===== src/rtl/pipe_ctrl_if.sv =====
// pipe_ctrl_if: handshake and status bundle for the pipeline controller.
//   in_valid/in_ready    : upstream offer / accept
//   out_valid/out_ready  : last-stage item / downstream take
//   flush                : discard all in-flight items
//   stage_en             : per-stage datapath load enables (bit 0 = input stage)
//   stage_valid          : per-stage valid bits
//   occupancy            : number of valid stages
//   stall_cnt            : saturating count of output stall cycles
// master = environment side (drives in_valid/out_ready/flush), slave = controller.
interface pipe_ctrl_if #(
  parameter int STAGES = 3,
  parameter int CW     = $clog2(STAGES + 1)
);
  logic              in_valid;
  logic              in_ready;
  logic              out_valid;
  logic              out_ready;
  logic              flush;
  logic [STAGES-1:0] stage_en;
  logic [STAGES-1:0] stage_valid;
  logic [CW-1:0]     occupancy;
  logic [15:0]       stall_cnt;

  modport master (
    output in_valid, out_ready, flush,
    input  in_ready, out_valid, stage_en, stage_valid, occupancy, stall_cnt
  );

  modport slave (
    input  in_valid, out_ready, flush,
    output in_ready, out_valid, stage_en, stage_valid, occupancy, stall_cnt
  );
endinterface


===== src/rtl/pipe_ctrl.sv =====
// pipe_ctrl: valid/enable controller for a STAGES-deep pipeline with bubble
// collapsing, flush, occupancy tracking and a saturating output-stall counter.
// Ports:
//   clock : single clock, all state on posedge
//   reset : synchronous active-high reset (overrides flush and handshakes)
//   bus   : pipe_ctrl_if slave modport (handshakes, flush, enables, status)
module pipe_ctrl #(
  parameter int STAGES = 3,
  parameter int CW     = $clog2(STAGES + 1)
) (
  input  logic       clock,
  input  logic       reset,
  pipe_ctrl_if.slave bus
);

  logic [STAGES-1:0] v_q, v_d;
  logic [CW-1:0]     occ_q, occ_d;
  logic [15:0]       stall_q, stall_d;

  logic              block;
  logic [STAGES-1:0] bub;
  logic [STAGES-1:0] sfx;
  logic [STAGES-1:0] en;
  logic [STAGES-1:0] shifted;

  // Enable chain en[k] = !v[k] | en[k+1] unrolled: a stage loads when
  // downstream is taking, or when any stage at or after it holds a bubble.
  always_comb begin
    block = reset | bus.flush;
    bub   = ~v_q;
    sfx   = bub;
    for (int unsigned i = 1; i < STAGES; i++) begin
      sfx = sfx | (bub >> i);
    end
    en = '0;
    if (!block) begin
      en = sfx | {STAGES{bus.out_ready}};
    end
  end

  always_comb begin
    shifted = {v_q[STAGES-2:0], bus.in_valid};
    v_d     = (en & shifted) | (~en & v_q);
    if (block) begin
      v_d = '0;
    end
    occ_d = CW'($countones(v_d));
  end

  always_comb begin
    bus.in_ready    = en[0];
    bus.out_valid   = !block && v_q[STAGES-1];
    bus.stage_en    = en;
    bus.stage_valid = v_q;
    bus.occupancy   = occ_q;
    bus.stall_cnt   = stall_q;
  end

  always_comb begin
    stall_d = stall_q;
    if (bus.out_valid && !bus.out_ready && (stall_q != '1)) begin
      stall_d = stall_q + 16'd1;
    end
  end

  always_ff @(posedge clock) begin
    if (reset) begin
      v_q     <= '0;
      occ_q   <= '0;
      stall_q <= '0;
    end else begin
      v_q     <= v_d;
      occ_q   <= occ_d;
      stall_q <= stall_d;
    end
  end

endmodule


===== src/flat_wrapper.sv =====
// flat-port wrapper written by rule: the top's interface ports become plain ports
module pipe_ctrl_flat 
#(
  parameter int STAGES = 3,
  parameter int CW     = $clog2(STAGES + 1)
)
  (clock, reset, bus_in_valid, bus_out_ready, bus_flush, bus_in_ready, bus_out_valid, bus_stage_en, bus_stage_valid, bus_occupancy, bus_stall_cnt);
  pipe_ctrl_if #(.STAGES(STAGES), .CW(CW)) bus_i ();
  input  logic clock;
  input  logic reset;
  input wire logic [$bits(bus_i.in_valid)-1:0] bus_in_valid;
  input wire logic [$bits(bus_i.out_ready)-1:0] bus_out_ready;
  input wire logic [$bits(bus_i.flush)-1:0] bus_flush;
  output wire logic [$bits(bus_i.in_ready)-1:0] bus_in_ready;
  output wire logic [$bits(bus_i.out_valid)-1:0] bus_out_valid;
  output wire logic [$bits(bus_i.stage_en)-1:0] bus_stage_en;
  output wire logic [$bits(bus_i.stage_valid)-1:0] bus_stage_valid;
  output wire logic [$bits(bus_i.occupancy)-1:0] bus_occupancy;
  output wire logic [$bits(bus_i.stall_cnt)-1:0] bus_stall_cnt;
  assign bus_i.in_valid = bus_in_valid;
  assign bus_i.out_ready = bus_out_ready;
  assign bus_i.flush = bus_flush;
  assign bus_in_ready = bus_i.in_ready;
  assign bus_out_valid = bus_i.out_valid;
  assign bus_stage_en = bus_i.stage_en;
  assign bus_stage_valid = bus_i.stage_valid;
  assign bus_occupancy = bus_i.occupancy;
  assign bus_stall_cnt = bus_i.stall_cnt;
  pipe_ctrl #(.STAGES(STAGES), .CW(CW)) u_core (.clock(clock), .reset(reset), .bus(bus_i));
endmodule

===== config.mk =====
export PLATFORM = ihp-sg13g2
export DESIGN_NAME = pipe_ctrl_flat
export DESIGN_NICKNAME = d
export VERILOG_FILES = /design/src/rtl/pipe_ctrl_if.sv /design/src/rtl/pipe_ctrl.sv /design/src/flat_wrapper.sv
export SDC_FILE = /design/constraint.sdc
export NUM_CORES = 1
export LEC_CHECK = 0
export BUFFER_PORTS_ARGS = -buffer_cell sg13g2_buf_1
export CORE_AREA = 18 18 81 84
export DETAILED_ROUTE_END_ITERATION = 16
export DIE_AREA = 0 0 99 102
export GPL_TIMING_DRIVEN = 0
export PLACE_DENSITY = 0.8
export SLEW_MARGIN = 10
export SYNTH_ARGS = -nofsm -noshare
export SYNTH_HDL_FRONTEND = slang
export SYNTH_SLANG_ARGS = --single-unit

===== constraint.sdc =====
create_clock -name clock -period 1.7 [get_ports clock]
set_input_delay 0.17 -clock clock [delete_from_list [all_inputs] [get_ports clock]]
set_output_delay 0.17 -clock clock [all_outputs]
set_load 0.02 [all_outputs]

==> summary.md, run 1 <==
| Metric | Value |
|---|---|
| Final instance area | `0.00251 mm^2` |
| Max Fclk | `709 MHz` |
| Mapped cell area | `0.00207 mm^2` |
| Clk root buf | `buf_2` |
| Max-fanout violation count | `0` |
| Netlist cell types | `30` |
| First-pass GRT wire length | `6540 um` |
| DRT iter0 DRCs | `50` |
| Worst R2R Start | `u_core.bus.stall_cnt[7]` |
| Pre-CTS setup slack | `0.273 ns` |
| Post-CTS Setup Repair Bufs | `0` |
| Min-delay src | `reset` |
| Fin crit share | `83.0%` |
| Core area | `0.00401 mm^2` |
| CP endpoint kind | `flop` |
| Pins Over Slew Limit | `0` |
| Remaining antenna violation count | `0` |
| Ys Warns | `1` |
| Htree depth | `2` |
| Post-synthesis sequential area ratio | `49.6%` |
| Num rows | `17` |
| Placed Area | `0.00245 mm^2` |
| Filler Cell Count | `230` |
| Die width | `99 um` |
| Hold Crit Depth | `2` |
| Final wirelength | `3870 um` |
| Later-pin clock latency in the skew report | `0.20 ns` |
| Worst slew margin | `85.9%` |
| Worst R2R End | `u_core.bus.stall_cnt[3]` |
| WHS | `0.0804 ns` |
| Clock tree buffer depth | `2` |
| Final WS setup | `0.289 ns` |
| Total gr overflow | `0` |
| IO Port Bufs | `29` |
| Tmin final | `1.41 ns` |
| Post_cts resized | `0` |
| Taps Inserted | `0` |
| # hold bufs at CTS | `0` |
| Flops & latches, synth | `21` |
| CTS tree | `done` |
| Gate Count Post-Synth | `129` |
| R2R cell count | `5` |
| Antenna cells | `0` |
| CP arrival | `1.49 ns` |
| Setup TNS | `0 ns` |
| Metal4 wire length | `175 um` |
| Worst Setup Path Type | `reg2reg` |
| Routed len/inst | `20.4 um` |
| Drt drc | `0` |
| Pwr per Cell Area | `348 mW/mm^2` |
| Via count | `1053` |
| Worst R2R Setup Slack | `0.29 ns` |
| Metal3 Wirelength | `1520 um` |
| CP Launch Type | `flop` |
| Final hold viol count | `0` |
| Setup violators final | `0` |
| Clock skew | `0.00917 ns` |
| VDD IR-drop max | `3.06 mV` |
| Gr usage total | `5.87%` |
| Nets | `193` |
| Hold crit path type | `in2reg` |
| Vias in the first global route | `1020` |
| RSZ-0062 raised after global routing | `no` |
| CP required | `1.77 ns` |
| DP HPWL | `3060 um` |
| Run status | `complete, no violations` |
| Sink Count | `21` |
| Routed length on Metal2 | `2170 um` |
| Max FO, Critical Path | `6` |
| Avg Cell Area, Syn | `16.1 um^2` |
| Worst Tran Pin Value | `0.355 ns` |
| Area delta synth->final | `21.2%` |
| DR vias/cell | `5.57` |
| Largest net degree at the start of global routing | `9` |
| Detailed-router iteration count before antenna repair | `4` |
| Max-cap violations | `0` |
| Hold EP | `u_core.bus.stall_cnt[5]` |
| Initial antenna violation count | `0` |
| Share of cells above drive strength 1 | `6.35%` |
| Initial Util | `51.7%` |
| Die H | `102 um` |
| Reg clk slew, reported paths | `0.07 ns` |
| Placer Congestion | `0.502` |
| Ports | `31` |
| Power Total | `874 uW` |
| Leak Pwr | `0.0993 uW` |
| Die Area | `0.0101 mm^2` |
| CTS Buf Count | `5` |
[per-stage QoR]
stage / std cells / util [%]
global placement: 178 / 60.6
finish: 189 / 62.7
global route: 189 / 62.7
CTS: 189 / 62.7
floorplan: 149 / -
detailed placement: 181 / 61.1
[placed cells by master, fill, tap and decap left out, drive strengths merged, types with 6 or more instances in the layout]
cell and instances:
and2 6, a21oi 15, buf 45, dfrbpq 21, tiehi 21, nor2 18, nor3 7, nand2 7
inv 11
[flip-flops by register name, indices dropped and copies added, names as in the netlist]
signal and cells:
u_core.bus.stage_valid 3, u_core.bus.occupancy 2, u_core.bus.stall_cnt 16
[layer usage]
metal | vias to the layer above | part of all wire [%] | GRT usage [%]
Metal1 | 557 | - | -
Metal2 | 457 | 56 | 16.0
Metal3 | 39 | 39 | 8.25
Metal4 | 0 | 4.5 | 0
Metal5 | - | 0 | 0
[kinds of logic (layout without fill, tap and decap cells)]
logic type,count (synthesis),count (layout),share of synthesized area [%]
flops,21,21,49.6
mux,1,1,0.875
simple gates,62,62,28.8
buf+inv,16,56,6.12
compound gates,23,23,10.8
other cells,1,21,0.350
xor+xnor,5,5,3.50
[cell usage after synthesis]
cell type | count | share of area [%]
buf_8 | 1 | 1.1
xor2_1 | 2 | 1.4
nor2b_1 | 3 | 1.3
nor3_2 | 2 | 1.6
or4_1 | 1 | 0.70
nor3_1 | 5 | 2.2
nand4_1 | 4 | 2.1
nor4_1 | 1 | 0.52
inv_1 | 8 | 2.1
a21oi_1 | 15 | 6.6
and3_1 | 2 | 1.2
xnor2_1 | 3 | 2.1
buf_4 | 1 | 0.70
nand2_1 | 7 | 2.4
nand3_1 | 5 | 2.2
a221oi_1 | 2 | 1.4
and2_1 | 6 | 2.6
nor2_2 | 1 | 0.52
dfrbpq_1 | 21 | 50
and4_1 | 3 | 2.1
or2_1 | 1 | 0.44
buf_1 | 5 | 1.7
o21ai_1 | 5 | 2.2
nor2_1 | 17 | 5.9
buf_2 | 1 | 0.44
tiehi | 1 | 0.35
a21o_1 | 1 | 0.61
nor4_2 | 1 | 1.0
or3_1 | 3 | 1.8
mux2_1 | 1 | 0.87
[how the worst max path moves through the flow]
stage,startpoint,to
2_1_floorplan,u_core.bus.stall_cnt[0],u_core.bus.stall_cnt[11]
3_3_place_gp,u_core.bus.stall_cnt[7],u_core.bus.stall_cnt[3]
3_5_place_dp,reset,u_core.bus.stall_cnt[11]
4_1_cts,u_core.bus.stall_cnt[7],u_core.bus.stall_cnt[3]
5_1_grt,u_core.bus.stall_cnt[7],u_core.bus.stall_cnt[3]
6_report,u_core.bus.stall_cnt[7],u_core.bus.stall_cnt[3]
[area by class of cell]
cell class | instances | area [um^2] | area share [%]
Sequential cell | 21 | 1030 | 40.9
Multi-Input combinational cell | 91 | 911 | 36.2
Timing Repair Buffer | 32 | 232 | 9.24
Tie cell | 21 | 152 | 6.06
Buffer | 8 | 83.5 | 3.32
Clock buffer | 5 | 45.4 | 1.81
Inverter | 8 | 43.5 | 1.73
Clock inverter | 3 | 16.3 | 0.650
[report_power, final]
group	switching [uW]	internal [uW]
combinational	24.7	10.8
sequential	1.15	665
clock	107	64.1
total	133	740
[critical path, stage by stage (launching register included)]
cell and delay (ns):
dfrbpq_1 0.25, nand4_1 0.33, nor4_2 0.34, a21oi_1 0.19, and2_1 0.12, nor3_2 0.06
Note: power is estimated with default switching activity, not from simulation.
==> run 2, diff against run 1 <==
Settings changed: CORE_AREA 18 18 81 84 to not set, CORE_UTILIZATION set to 53, DIE_AREA 0 0 99 102 to not set.
Clock period 1.7 ns to 1.3 ns, I/O delays scaled along.
==> summary.md, run 2 (synthesized netlist as in run 1, its figures left out) <==
| Metric | Value |
|---|---|
| CP Launch Type | `flop` |
| VDD IR-drop max | `2.81 mV (-8.1%)` |
| Setup violators final | `0 (unchanged)` |
| Share of cells above drive strength 1 | `9.50% (+3.2 points)` |
| Slowest-stage cell, CP | `dfrbpq_2` |
| Largest net degree at the start of global routing | `9 (unchanged)` |
| DRT iter0 DRCs | `69 (+38%)` |
| CTS Buf Count | `5 (unchanged)` |
| Reg clk slew, reported paths | `0.07 ns (about the same)` |
| Pins Over Slew Limit | `0 (unchanged)` |
| Clk root buf | `buf_2` |
| Drt drc | `0 (unchanged)` |
| Initial Util | `55.4% (+3.7 points)` |
| DR vias/cell | `5.25 (-5.9%)` |
| Max-cap violations | `0 (unchanged)` |
| Nets | `204 (+5.7%)` |
| Placer Congestion | `0.508 (+1.4%)` |
| First-pass GRT wire length | `6080 um (-7.2%)` |
| Area delta synth->final | `26.2%` |
| Worst slew margin | `92.3% (+6.5 points)` |
| Hold crit path type | `in2reg` |
| Clock tree buffer depth | `2 (unchanged)` |
| Via count | `1049 (-0.38%)` |
| Tmin final | `1.24 ns (-0.172 ns)` |
| Taps Inserted | `0 (unchanged)` |
| Die Area | `0.00952 mm^2 (-5.8%)` |
| Setup TNS | `0 ns (unchanged)` |
| Crit-path max cell delay | `0.22 ns (-0.12 ns)` |
| Max FO, Critical Path | `8 (+2)` |
| Run status | `complete, no violations` |
| Max Fclk | `807 MHz (+14%)` |
| Ports | `31 (unchanged)` |
| Placed Area | `0.00245 mm^2 (unchanged)` |
| Routed length on Metal2 | `2200 um (+1.8%)` |
| Metal3 Wirelength | `1520 um (+0.13%)` |
| Sink Count | `21 (unchanged)` |
| Worst Setup Path Type | `reg2reg` |
| Vias in the first global route | `988 (-3.1%)` |
| Max-fanout violation count | `0 (unchanged)` |
| Total gr overflow | `0 (unchanged)` |
| Leak Pwr | `0.0805 uW (-19%)` |
| Final hold viol count | `0 (unchanged)` |
| Remaining antenna violation count | `0 (unchanged)` |
| CP Cell Sequence | `and4_1, and4_1, buf_4, nand3_1, buf_4, or3_1, a21oi_1` |
| Core area | `0.00374 mm^2 (-6.6%)` |
| Number of flip-flops in the largest register | `16 (unchanged)` |
| CP endpoint kind | `flop` |
| IO Port Bufs | `29 (unchanged)` |
| Metal4 wire length | `53 um (-70%)` |
| CTS tree | `done` |
| Later-pin clock latency in the skew report | `0.19 ns (about the same)` |
| Final instance area | `0.00262 mm^2 (+4.2%)` |
| DP HPWL | `2860 um (-6.4%)` |
| Antenna cells | `0 (unchanged)` |
| Num rows | `16 (-1)` |
| Die H | `97.6 um (-4.4%)` |
| Gr usage total | `5.90% (+0.026 points)` |
| Die width | `97.6 um (-1.5%)` |
| Fin crit share | `95.4% (+12 points)` |
| Detailed-router iteration count before antenna repair | `4 (unchanged)` |
| Commonest non-fill, non-tap cells in the layout | `buf_1, tiehi, dfrbpq_1, nor2_1, a21oi_1` |
| CP bufs+invs | `2 (+2)` |
| Worst Tran Pin Value | `0.192 ns (-0.162 ns)` |
| # hold bufs at CTS | `0 (unchanged)` |
| Final wirelength | `3780 um (-2.1%)` |
| Commonest non-fill, non-tap cell in the layout | `buf_1` |
| Initial antenna violation count | `0 (unchanged)` |
| Power Total | `1140 uW (+31%)` |
| CP top delay family | `simple AND/OR/NAND/NOR gates` |
| CP required | `1.36 ns (-0.41 ns)` |
| CP arrival | `1.30 ns (-0.19 ns)` |
| WHS | `0.0492 ns (-0.0313 ns)` |
| Pwr per Cell Area | `436 mW/mm^2 (+25%)` |
| Routed len/inst | `18.9 um (-7.5%)` |
| Htree depth | `2 (unchanged)` |
| Clock skew | `0.00913 ns (-0.0000355 ns)` |
==> run 2: cell types whose count changed in the layout (fill, tap and decap cells not counted), sizes merged <==
| cell | previous run | this run |
|---|---|---|
| buf | 45 | 56 |
==> run 2: layer usage <==
layer   global-route usage [%]  share of wire (%)  vias to the layer above
Metal1                       -                  -                      578
Metal2                    17.0                 58                      458
Metal3                    7.85                 40                       13
Metal4                       0                1.4                        0
Metal5                       0                  0                        -
==> run 2: through the flow <==
| step | setup slack, ns | utilization [%] | instances |
|---|---|---|---|
| floorplan | 0.0944 | - | 149 |
| global placement | -0.0210 | 64.9 | 178 |
| detailed placement | -0.0660 | 65.5 | 181 |
| CTS | 0.00976 | 67.8 | 192 |
| global route | -0.00386 | 69.9 | 200 |
| finish | 0.0604 | 69.9 | 200 |
==> run 2: worst register-to-register path, stage delays in order, from the launching register on <==
cell and delay, ns:
dfrbpq_2 0.22, and4_1 0.18, and4_1 0.17, buf_4 0.12, nand3_1 0.09, buf_4 0.12, or3_1 0.13, a21oi_1 0.07
==> run 2: path summary, 6_finish.rpt <==
check,start,end,slack [ns],cells after the start
worst max-delay path,u_core.bus.stall_cnt[2],u_core.bus.stall_cnt[10],0.06,7
worst min-delay path,reset,u_core.bus.stall_cnt[5],0.05,2
worst max register to register,u_core.bus.stall_cnt[2],u_core.bus.stall_cnt[10],0.06,7
worst min register to register,u_core.bus.stall_cnt[15],u_core.bus.stall_cnt[15],0.32,2
==> run 2: power breakdown <==
part / switching [uW] / internal (uW)
Sequential: 1.62 / 871
Combinational: 32.1 / 14.4
Clock: 138 / 83.8
Total: 172 / 969
==> run 2: final cells by class <==
class	count	area (um^2)
buffer	8	90.7
timing repair buffer	43	321
multi-input combinational	91	914
clock inverter	3	16.3
clock buffer	5	45.4
tie	21	152
inverter	8	43.5
fill	189	1130
sequential	21	1030
==> run 2: repair_timing <==
action                                  4_1_cts  5_1_grt
pin swaps                                     0        2
gates cloned                                  0        0
resized for setup                             2        6
endpoints found under the setup margin        8       12
setup buffers                                 3        8
